==> src/rtl/sieve_marker.sv <==
// sieve_marker: square-root-bounded Sieve of Eratosthenes over a 1-bit BoolRam, then hand-off to populate stage
// Ports: clk/reset_n (async, active-low); start + max_prime begin a run (ignored unless idle);
//   bool_ram_addr/data/wren/q drive the synchronous-read BoolRam (1 = composite);
//   populating/done_populating handshake with the populate stage; busy while not idle; done pulses once at the end.
// Optional: SIEVE_SKIP_EVEN_EN walks odd i only after i=2 and marks with stride 2*i.
module sieve_marker #(
  parameter int ADDR_W = 10,
  parameter int IDX_W  = 11
) (
  input  logic              clk,
  input  logic              reset_n,
  input  logic              start,
  input  logic [ADDR_W-1:0] max_prime,
  input  logic              bool_ram_q,
  output logic [ADDR_W-1:0] bool_ram_addr,
  output logic              bool_ram_data,
  output logic              bool_ram_wren,
  output logic              populating,
  input  logic              done_populating,
  output logic              busy,
  output logic              done
);
  typedef enum logic [2:0] {IDLE, CLEAR, SQCHK, RDWAIT, TEST, MARK, POP, DONE} state_t;
  state_t state_q, state_d;
  logic [ADDR_W-1:0] m_q, m_d, i_q, i_d, i_nxt, addr_q, addr_d;
  logic [IDX_W-1:0] j_q, j_d;
  logic [2*ADDR_W-1:0] sq;
  logic data_q, data_d, wren_q, wren_d, pop_q, pop_d, done_q, done_d;
`ifdef SIEVE_SKIP_EVEN_EN
  logic [IDX_W-1:0] stride;
  assign i_nxt  = (i_q == ADDR_W'(2)) ? ADDR_W'(3) : i_q + ADDR_W'(2);
  assign stride = (i_q == ADDR_W'(2)) ? IDX_W'(i_q) : IDX_W'(i_q) << 1;
`else
  logic [ADDR_W-1:0] stride;
  assign i_nxt  = i_q + ADDR_W'(1);
  assign stride = i_q;
`endif
  assign sq            = (2*ADDR_W)'(i_q) * (2*ADDR_W)'(i_q);
  assign bool_ram_addr = addr_q;
  assign bool_ram_data = data_q;
  assign bool_ram_wren = wren_q;
  assign populating    = pop_q;
  assign done          = done_q;
  assign busy          = state_q != IDLE;
  // Outputs are registered, so each state computes the RAM command for the following cycle;
  // CLEAR therefore starts its first write on entry and MARK's writes trail its decisions by one cycle.
  always_comb begin
    state_d = state_q;
    m_d     = m_q;
    i_d     = i_q;
    j_d     = j_q;
    addr_d  = addr_q;
    data_d  = 1'b0;
    wren_d  = 1'b0;
    pop_d   = 1'b0;
    done_d  = 1'b0;
    case (state_q)
      IDLE: if (start) begin
        m_d     = max_prime;
        addr_d  = '0;
        state_d = (max_prime < ADDR_W'(2)) ? DONE : CLEAR;
        done_d  = max_prime < ADDR_W'(2);
        wren_d  = max_prime >= ADDR_W'(2);
      end
      CLEAR: if (addr_q == m_q) begin
        state_d = SQCHK;
        i_d     = ADDR_W'(2);
      end else begin
        addr_d = addr_q + ADDR_W'(1);
        wren_d = 1'b1;
      end
      SQCHK: if (sq > (2*ADDR_W)'(m_q)) begin
        state_d = POP;
        pop_d   = 1'b1;
      end else begin
        addr_d  = i_q;
        state_d = RDWAIT;
      end
      RDWAIT: state_d = TEST;
      TEST: if (!bool_ram_q) begin
        j_d     = sq[IDX_W-1:0];
        state_d = MARK;
      end else begin
        i_d     = i_nxt;
        state_d = SQCHK;
      end
      // j is compared at full width so a step past the top of the RAM can never alias back in range.
      MARK: if (j_q <= IDX_W'(m_q)) begin
        wren_d = 1'b1;
        data_d = 1'b1;
        addr_d = j_q[ADDR_W-1:0];
        j_d    = j_q + IDX_W'(stride);
      end else begin
        i_d     = i_nxt;
        state_d = SQCHK;
      end
      POP: begin
        state_d = done_populating ? DONE : POP;
        done_d  = done_populating;
        pop_d   = !done_populating;
      end
      default: state_d = IDLE;
    endcase
  end
  always_ff @(posedge clk or negedge reset_n) begin
    if (!reset_n) begin
      state_q <= IDLE;
      m_q     <= '0;
      i_q     <= ADDR_W'(2);
      j_q     <= '0;
      addr_q  <= '0;
      data_q  <= 1'b0;
      wren_q  <= 1'b0;
      pop_q   <= 1'b0;
      done_q  <= 1'b0;
    end else begin
      state_q <= state_d;
      m_q     <= m_d;
      i_q     <= i_d;
      j_q     <= j_d;
      addr_q  <= addr_d;
      data_q  <= data_d;
      wren_q  <= wren_d;
      pop_q   <= pop_d;
      done_q  <= done_d;
    end
  end
endmodule

==> config.mk <==
export PLATFORM = ihp-sg13g2
export DESIGN_NAME = sieve_marker
export DESIGN_NICKNAME = d
export VERILOG_FILES = /design/src/rtl/sieve_marker.sv
export SDC_FILE = /design/constraint.sdc
export NUM_CORES = 1
export LEC_CHECK = 0
export ABC_AREA = 1
export ABC_CLOCK_PERIOD_IN_PS = 2600
export BUFFER_PORTS_ARGS = -buffer_cell sg13g2_buf_1
export CORE_MARGIN = 24
export CORE_UTILIZATION = 59
export CTS_CLUSTER_DIAMETER = 120
export CTS_CLUSTER_SIZE = 8
export DETAILED_ROUTE_END_ITERATION = 10
export GPL_TIMING_DRIVEN = 0
export PLACE_DENSITY = 0.8
export SYNTH_ARGS = -nofsm -noshare
export SYNTH_HDL_FRONTEND = slang
export SYNTH_SLANG_ARGS = --single-unit
==> constraint.sdc <==
create_clock -name clk -period 2.6 [get_ports clk]
set_input_delay 0.39 -clock clk [delete_from_list [all_inputs] [get_ports clk]]
set_output_delay 0.39 -clock clk [all_outputs]
set_load 0.1 [all_outputs]
==> metrics.txt, run 1 <==
die width=187 um; violations in the final reports=negative setup slack; number of fillers in the final layout=939; number of well taps=0; DIE AREA=0.0349 mm2; static leakage=404 nW; clock slew at reported path FFs=30 ps; transition time of the tightest slew-check pin=493 ps; post-synthesis area per instance=10.3 um2; maximum fanout along the worst path=8; XOR/XNOR share of the synthesized area=6.38%; compound-gate portion of the synthesized area=12.5%; Routed WL=27900 um; VDD IR max=8.51 mV; post-detailed-route wirelength per cell=21.5 um; number of synthesized register bits=48; io pins=30; post-route clock period utilization=123%; Clock Tree Root=buf_8; global-route total usage across every layer=10.4%; net total in the final layout=1314; max incr delay on CP=200 ps; final hold violation count=0; drt pass-1 iters=5; total number of yosys warnings=1; 1st-iter DRT viols=587; remaining global-route overflow=0; Vias=7870; Hold-fix buffers, CTS=0; sequential fraction of the synthesis area=20.7%; number of cell rows=36; via count of the first global-routing pass=7124; wire length of the first global-routing pass=43100 um; Core Region=0.0189 mm2; Die Height=187 um; Min Hold Slack=299 ps; number of distinct library cells after synthesis=33; depth of the CTS H-tree=3; clock period minus worst slack=3210 ps; Max Slew Vio Count=0; fraction of layout instances using a drive strength above 1=19.6%; post-layout power=4.02 mW; area growth from synthesis to final layout=21.7%; critical path's most frequent cell=nand2_2; Post-Synthesis Net Count=1116; slowest library cell on the worst path=dfrbpq_2; Syn Std Cell Area=0.0114 mm2; max-fanout violation count=0; later-pin clock latency in the skew report=170 ps; half-perimeter wire length of the detailed placement result=20400 um; buffers from clock root to sink, at most=2; crit path DAT=3260 ps; Setup crit start kind=register; effective utilization at floorplan=60.3%; final weighted congestion in routability-driven placement=0.493; kind of cell adding the most delay to the critical path=simple AND/OR/NAND/NOR gates; final worst clock skew=3.17 ps; Setup-failing EPs final=15; total of buffers placed on input and output ports=29; antenna violations before repair=0; Gate Count Post-Synth=1101; Setup WS post-layout=-607 ps; Worst slew margin=80.4%; RSZ-0062 raised after global routing=yes; buffers plus inverters on the worst setup path=11; CTS sink count=48; type of the tightest min-delay check=register to register; crit path capture type=register; max cap viols=0; maximum clock frequency=312 MHz; Vias/cell=6.07; status=finished with violations; main combinational cell family by area after synthesis=simple AND/OR/NAND/NOR gates; largest net degree at the start of global routing=9; register-to-register setup slack=-610 ps; DRC errors left=0; multiplexer area fraction after synthesis=0.160%; worst endpoint required time=2660 ps; # diodes=0; number of buffers added by the clock tree synthesis step=9; Crit Path Class=register to register; simple logic cell fraction of the synthesized area=47.6%; residual antenna-violating net count after detailed routing=0; TritonCTS clock tree=built; areal power density over the cells=291 mW/mm2
stage by stage:
step	utilization, %	worst slack [ps]	std cells	area [um2]	TNS, ps
after CTS	70.9	-397	1266	13400	-4960
final	73.4	-607	1297	13800	-7930
after floorplan	-	6.00	1101	11400	0
after global routing	73.4	-858	1297	13800	-11830
after global placement	61.4	-486	1130	11600	-5800
after detailed placement	62.4	-956	1158	11800	-11380
layout by cell type, fill, tap and decap left out, types with 12 or more instances in the layout:
cell type	Yosys	routed
nand2_1	286	215
buf_1	14	169
inv_1	149	144
nand3_1	133	133
nand2_2	51	122
nor2_1	92	82
o21ai_1	52	52
a21oi_1	62	50
dfrbpq_1	48	43
xnor2_1	41	41
buf_8	12	34
nand2b_1	33	32
a22oi_1	25	25
nor2_2	10	20
inv_2	14	14
a21oi_2	2	14
buf_4	5	12
buf_2	5	12
Yosys cell counts:
| master | number | area [um2] |
|---|---|---|
| buf_4 | 5 | 72.6 |
| or3_1 | 1 | 12.7 |
| buf_1 | 14 | 102 |
| nor2_2 | 10 | 109 |
| mux2_1 | 1 | 18.1 |
| inv_2 | 14 | 102 |
| a21oi_2 | 2 | 29.0 |
| nand3_1 | 133 | 1210 |
| nor3_1 | 12 | 109 |
| a22oi_1 | 25 | 271 |
| xnor2_1 | 41 | 595 |
| a221oi_1 | 4 | 58.1 |
| nand2b_2 | 2 | 29.0 |
| a21o_1 | 2 | 25.4 |
| nor4_1 | 2 | 21.8 |
| nand2_2 | 51 | 555 |
| buf_8 | 12 | 283 |
| nor2b_1 | 7 | 63.5 |
| nand2_1 | 286 | 2080 |
| a21oi_1 | 62 | 562 |
| nand4_1 | 7 | 76.2 |
| o21ai_1 | 52 | 472 |
| nor2_1 | 92 | 668 |
| nand2b_1 | 33 | 299 |
| and3_1 | 1 | 12.7 |
| and2_1 | 6 | 54.4 |
| dfrbpq_1 | 48 | 2350 |
| inv_1 | 149 | 811 |
| inv_4 | 3 | 32.7 |
| buf_2 | 5 | 45.4 |
| nand3b_1 | 8 | 102 |
| or2_1 | 2 | 18.1 |
| xor2_1 | 9 | 131 |
final cells by class:
class | count | area, um2 | share of cell area [%]
clock buffer | 9 | 212 | 1.53
inverter | 166 | 980 | 7.08
timing repair buffer | 189 | 1820 | 13.2
sequential | 48 | 2360 | 17.0
multi-input combinational | 851 | 7970 | 57.5
buffer | 34 | 503 | 3.63
report_power, final:
group | switching [mW] | internal [mW]
Combinational | 1.33 | 0.751
Sequential | 0.145 | 1.36
Clock | 0.186 | 0.255
Total | 1.66 | 2.36
sequential cells by signal, summed over array words and instances, names as in the netlist:
| register | flops |
|---|---|
| populating | 1 |
| i_q | 10 |
| state_q | 3 |
| m_q | 10 |
| j_q | 11 |
| done | 1 |
| bool_ram_addr | 10 |
| bool_ram_wren | 1 |
| bool_ram_data | 1 |
routing by layer:
metal	up-vias	global-route usage, %	routed length (um)
Metal1	3941	-	-
Metal2	3499	26.2	13900
Metal3	410	16.0	11400
Metal4	20	0.873	2470
Metal5	-	0	187
logic make-up (layout without fill, tap and decap cells):
group           after synthesis  count (layout)
flops                        48              48
compound gates              147             147
xor+xnor                     50              50
buf+inv                     202             398
simple gates                653             653
mux                           1               1
worst reg2reg max path, delay by kind of cell (launching register included):
family	cells	stage delay [ps]
AO/OA/AOI/OAI	1	130
XOR/XNOR	2	280
buffers and inverters	11	900
flip-flops	1	200
AND/OR/NAND/NOR	22	1620
path summary, 6_finish.rpt:
| kind | startpoint | depth (start not counted) | endpoint |
|---|---|---|---|
| worst max-delay path | i_q[1] | 36 | bool_ram_addr[1] |
| worst min-delay path | bool_ram_addr[5] | 2 | bool_ram_addr[5] |
| worst max register to register | i_q[1] | 36 | bool_ram_addr[1] |
| worst min register to register | bool_ram_addr[5] | 2 | bool_ram_addr[5] |
| max in group asynchronous | reset_n | 4 | m_q[6] |
| min in group asynchronous | reset_n | 2 | bool_ram_addr[7] |
repair_timing:
item,in CTS,in global routing
setup endpoints to repair,17,24
pin swaps,73,74
setup buffers,102,35
gates resized for setup,114,52
(Power assumes the default switching activity.)
==> run 2, diff against run 1 <==
--- a/config.mk
+++ b/config.mk
@@ -15,6 +15,7 @@
 export DETAILED_ROUTE_END_ITERATION = 10
 export GPL_TIMING_DRIVEN = 0
 export PLACE_DENSITY = 0.8
+export SETUP_SLACK_MARGIN = 0.3
 export SYNTH_ARGS = -nofsm -noshare
 export SYNTH_HDL_FRONTEND = slang
 export SYNTH_SLANG_ARGS = --single-unit
==> run 2 against run 1 <==
Effect of this change: the flow still finishes with violations (negative setup slack); worst setup slack worse by 79 ps; total power up 2.0%; worst hold slack better by 2.8 ps; final cell count up 0.62%; design area down 0.31%; clock skew up 1.9 ps; combinational power up 2%; largest power group unchanged.
==> metrics.txt, run 2 (same netlist as run 1, synthesis figures left out) <==
type of the tightest min-delay check=register to register; wire length of the first global-routing pass=42800 um; crit path capture type=register; die width=187 um; Gate power share=51.8%; power share of the clock group=11.7%; total of buffers placed on input and output ports=29; via count of the first global-routing pass=7122; TritonCTS clock tree=built; buffers plus inverters on the worst setup path=17; depth of the CTS H-tree=3; DRC errors left=0; transition time of the tightest slew-check pin=481 ps; buffers from clock root to sink, at most=2; fraction of layout instances using a drive strength above 1=19.2%; max cap viols=0; drt pass-1 iters=5; status=finished with violations; violations in the final reports=negative setup slack; post-detailed-route wirelength per cell=21.0 um; Core Region=0.0189 mm2; final instance count without filler cells=1305; number of well taps=0; areal power density over the cells=297 mW/mm2; Setup WS post-layout=-686 ps; Crit Path Class=register to register; Routed Metal3 length=11300 um; clock slew at reported path FFs=30 ps; Worst slew margin=80.8%; number of buffers added by the clock tree synthesis step=9; commonest cells after routing, fill and taps aside=233 x nand2_1, 165 x buf_1, 141 x inv_1, 133 x nand3_1, 104 x nand2_2; global-route total usage across every layer=10.3%; final hold violation count=0; VDD IR max=18.2 mV; Setup-failing EPs final=15; Min Hold Slack=302 ps; Vias/cell=5.98; area growth from synthesis to final layout=21.4%; Clock Tree Root=buf_8; post-route clock period utilization=126%; Vias=7798; slowest library cell on the worst path=dfrbpq_2; max-fanout violation count=0; register area=0.00236 mm2; max incr delay on CP=200 ps; Multi-input gate area=0.00790 mm2; clock period minus worst slack=3290 ps; final weighted congestion in routability-driven placement=0.496; Biggest register=j_q; maximum fanout along the worst path=5; net total in the final layout=1316; total internal power=2.41 mW; static leakage=408 nW; largest net degree at the start of global routing=9; # diodes=0; half-perimeter wire length of the detailed placement result=20300 um; Setup crit start kind=register; DIE AREA=0.0349 mm2; final worst clock skew=5.09 ps; io pins=30; most common cell after layout, fill and taps aside=nand2_1; number of cell rows=36; residual antenna-violating net count after detailed routing=0; number of flip-flops under the largest register name=11; total length of routed Metal4 wires=2330 um; crit path DAT=3330 ps; post-place instance area=0.0118 mm2; part of the power in registers=36.5%; Max Slew Vio Count=0; Routed WL=27400 um; post-route design area=0.0138 mm2; RSZ-0062 raised after global routing=yes; utilization of the core after routing=73.1%; switching power as a share of total power=41.3%; later-pin clock latency in the skew report=180 ps; Die Height=187 um; dpl ws=-944 ps; CTS sink count=48; remaining global-route overflow=0; P_sw=1.69 mW; antenna violations before repair=0; worst endpoint required time=2640 ps; kind of cell adding the most delay to the critical path=simple AND/OR/NAND/NOR gates; number of cells after detailed placement=1158; maximum clock frequency=304 MHz; critical path's most frequent cell=buf_2; effective utilization at floorplan=60.3%; length of routed wiring on Metal2=13700 um; number of fillers in the final layout=934; 1st-iter DRT viols=510
run 2: through the flow:
stage          power (mW)  TNS (ps)
6_report             4.10     -9010
5_1_grt              4.31    -12810
3_3_place_gp         3.22     -5210
4_1_cts              3.98     -4600
2_1_floorplan        2.83         0
3_5_place_dp         3.29    -11290
run 2: worst min-delay path, stage by stage, from the launching register on:
cell,delay [ps]
dfrbpq_1,190
nand2_2,40
nand2_1,40
run 2: final timing paths:
kind	startpoint	slack, ps	cells after the start	endpoint
setup / recovery	i_q[2]	-690	36	j_q[9]
hold / removal	bool_ram_addr[5]	300	2	bool_ram_addr[5]
setup reg to reg	i_q[2]	-690	36	j_q[9]
hold reg to reg	bool_ram_addr[5]	300	2	bool_ram_addr[5]
max in group asynchronous	reset_n	1400	4	bool_ram_addr[2]
min in group asynchronous	reset_n	690	2	j_q[4]
run 2: power groups by stage:
stage / registers, mW / logic (mW) / clock network, mW
6_report: 1.50 / 2.13 / 0.481
5_1_grt: 1.52 / 2.28 / 0.513
4_1_cts: 1.49 / 2.00 / 0.483
3_5_place_dp: 1.51 / 1.78 / 0
3_3_place_gp: 1.51 / 1.71 / 0
2_1_floorplan: 1.68 / 1.14 / 0
run 2: area by class of cell:
| class | count | area share (%) |
|---|---|---|
| sequential | 48 | 17.1 |
| buffer | 36 | 3.79 |
| inverter | 166 | 7.19 |
| multi-input combinational | 851 | 57.3 |
| timing repair buffer | 189 | 12.8 |
| clock buffer | 15 | 1.85 |
run 2: repair_timing:
| item | 4_1_cts | 5_1_grt |
|---|---|---|
| setup buffers | 96 | 36 |
| pin swaps | 88 | 36 |
| gates resized for setup | 106 | 47 |
| endpoints found under the setup margin | 24 | 24 |
| cloned | 0 | 0 |
| hold buffers | 0 | 0 |
run 2: routing by layer:
layer   track usage (%)  vias up  share of wire (%)
Metal1                -     3949                  -
Metal2             26.8     3433                 50
Metal4            0.156        4                8.5
Metal3             15.7      412                 41
Metal5                0        -              0.055
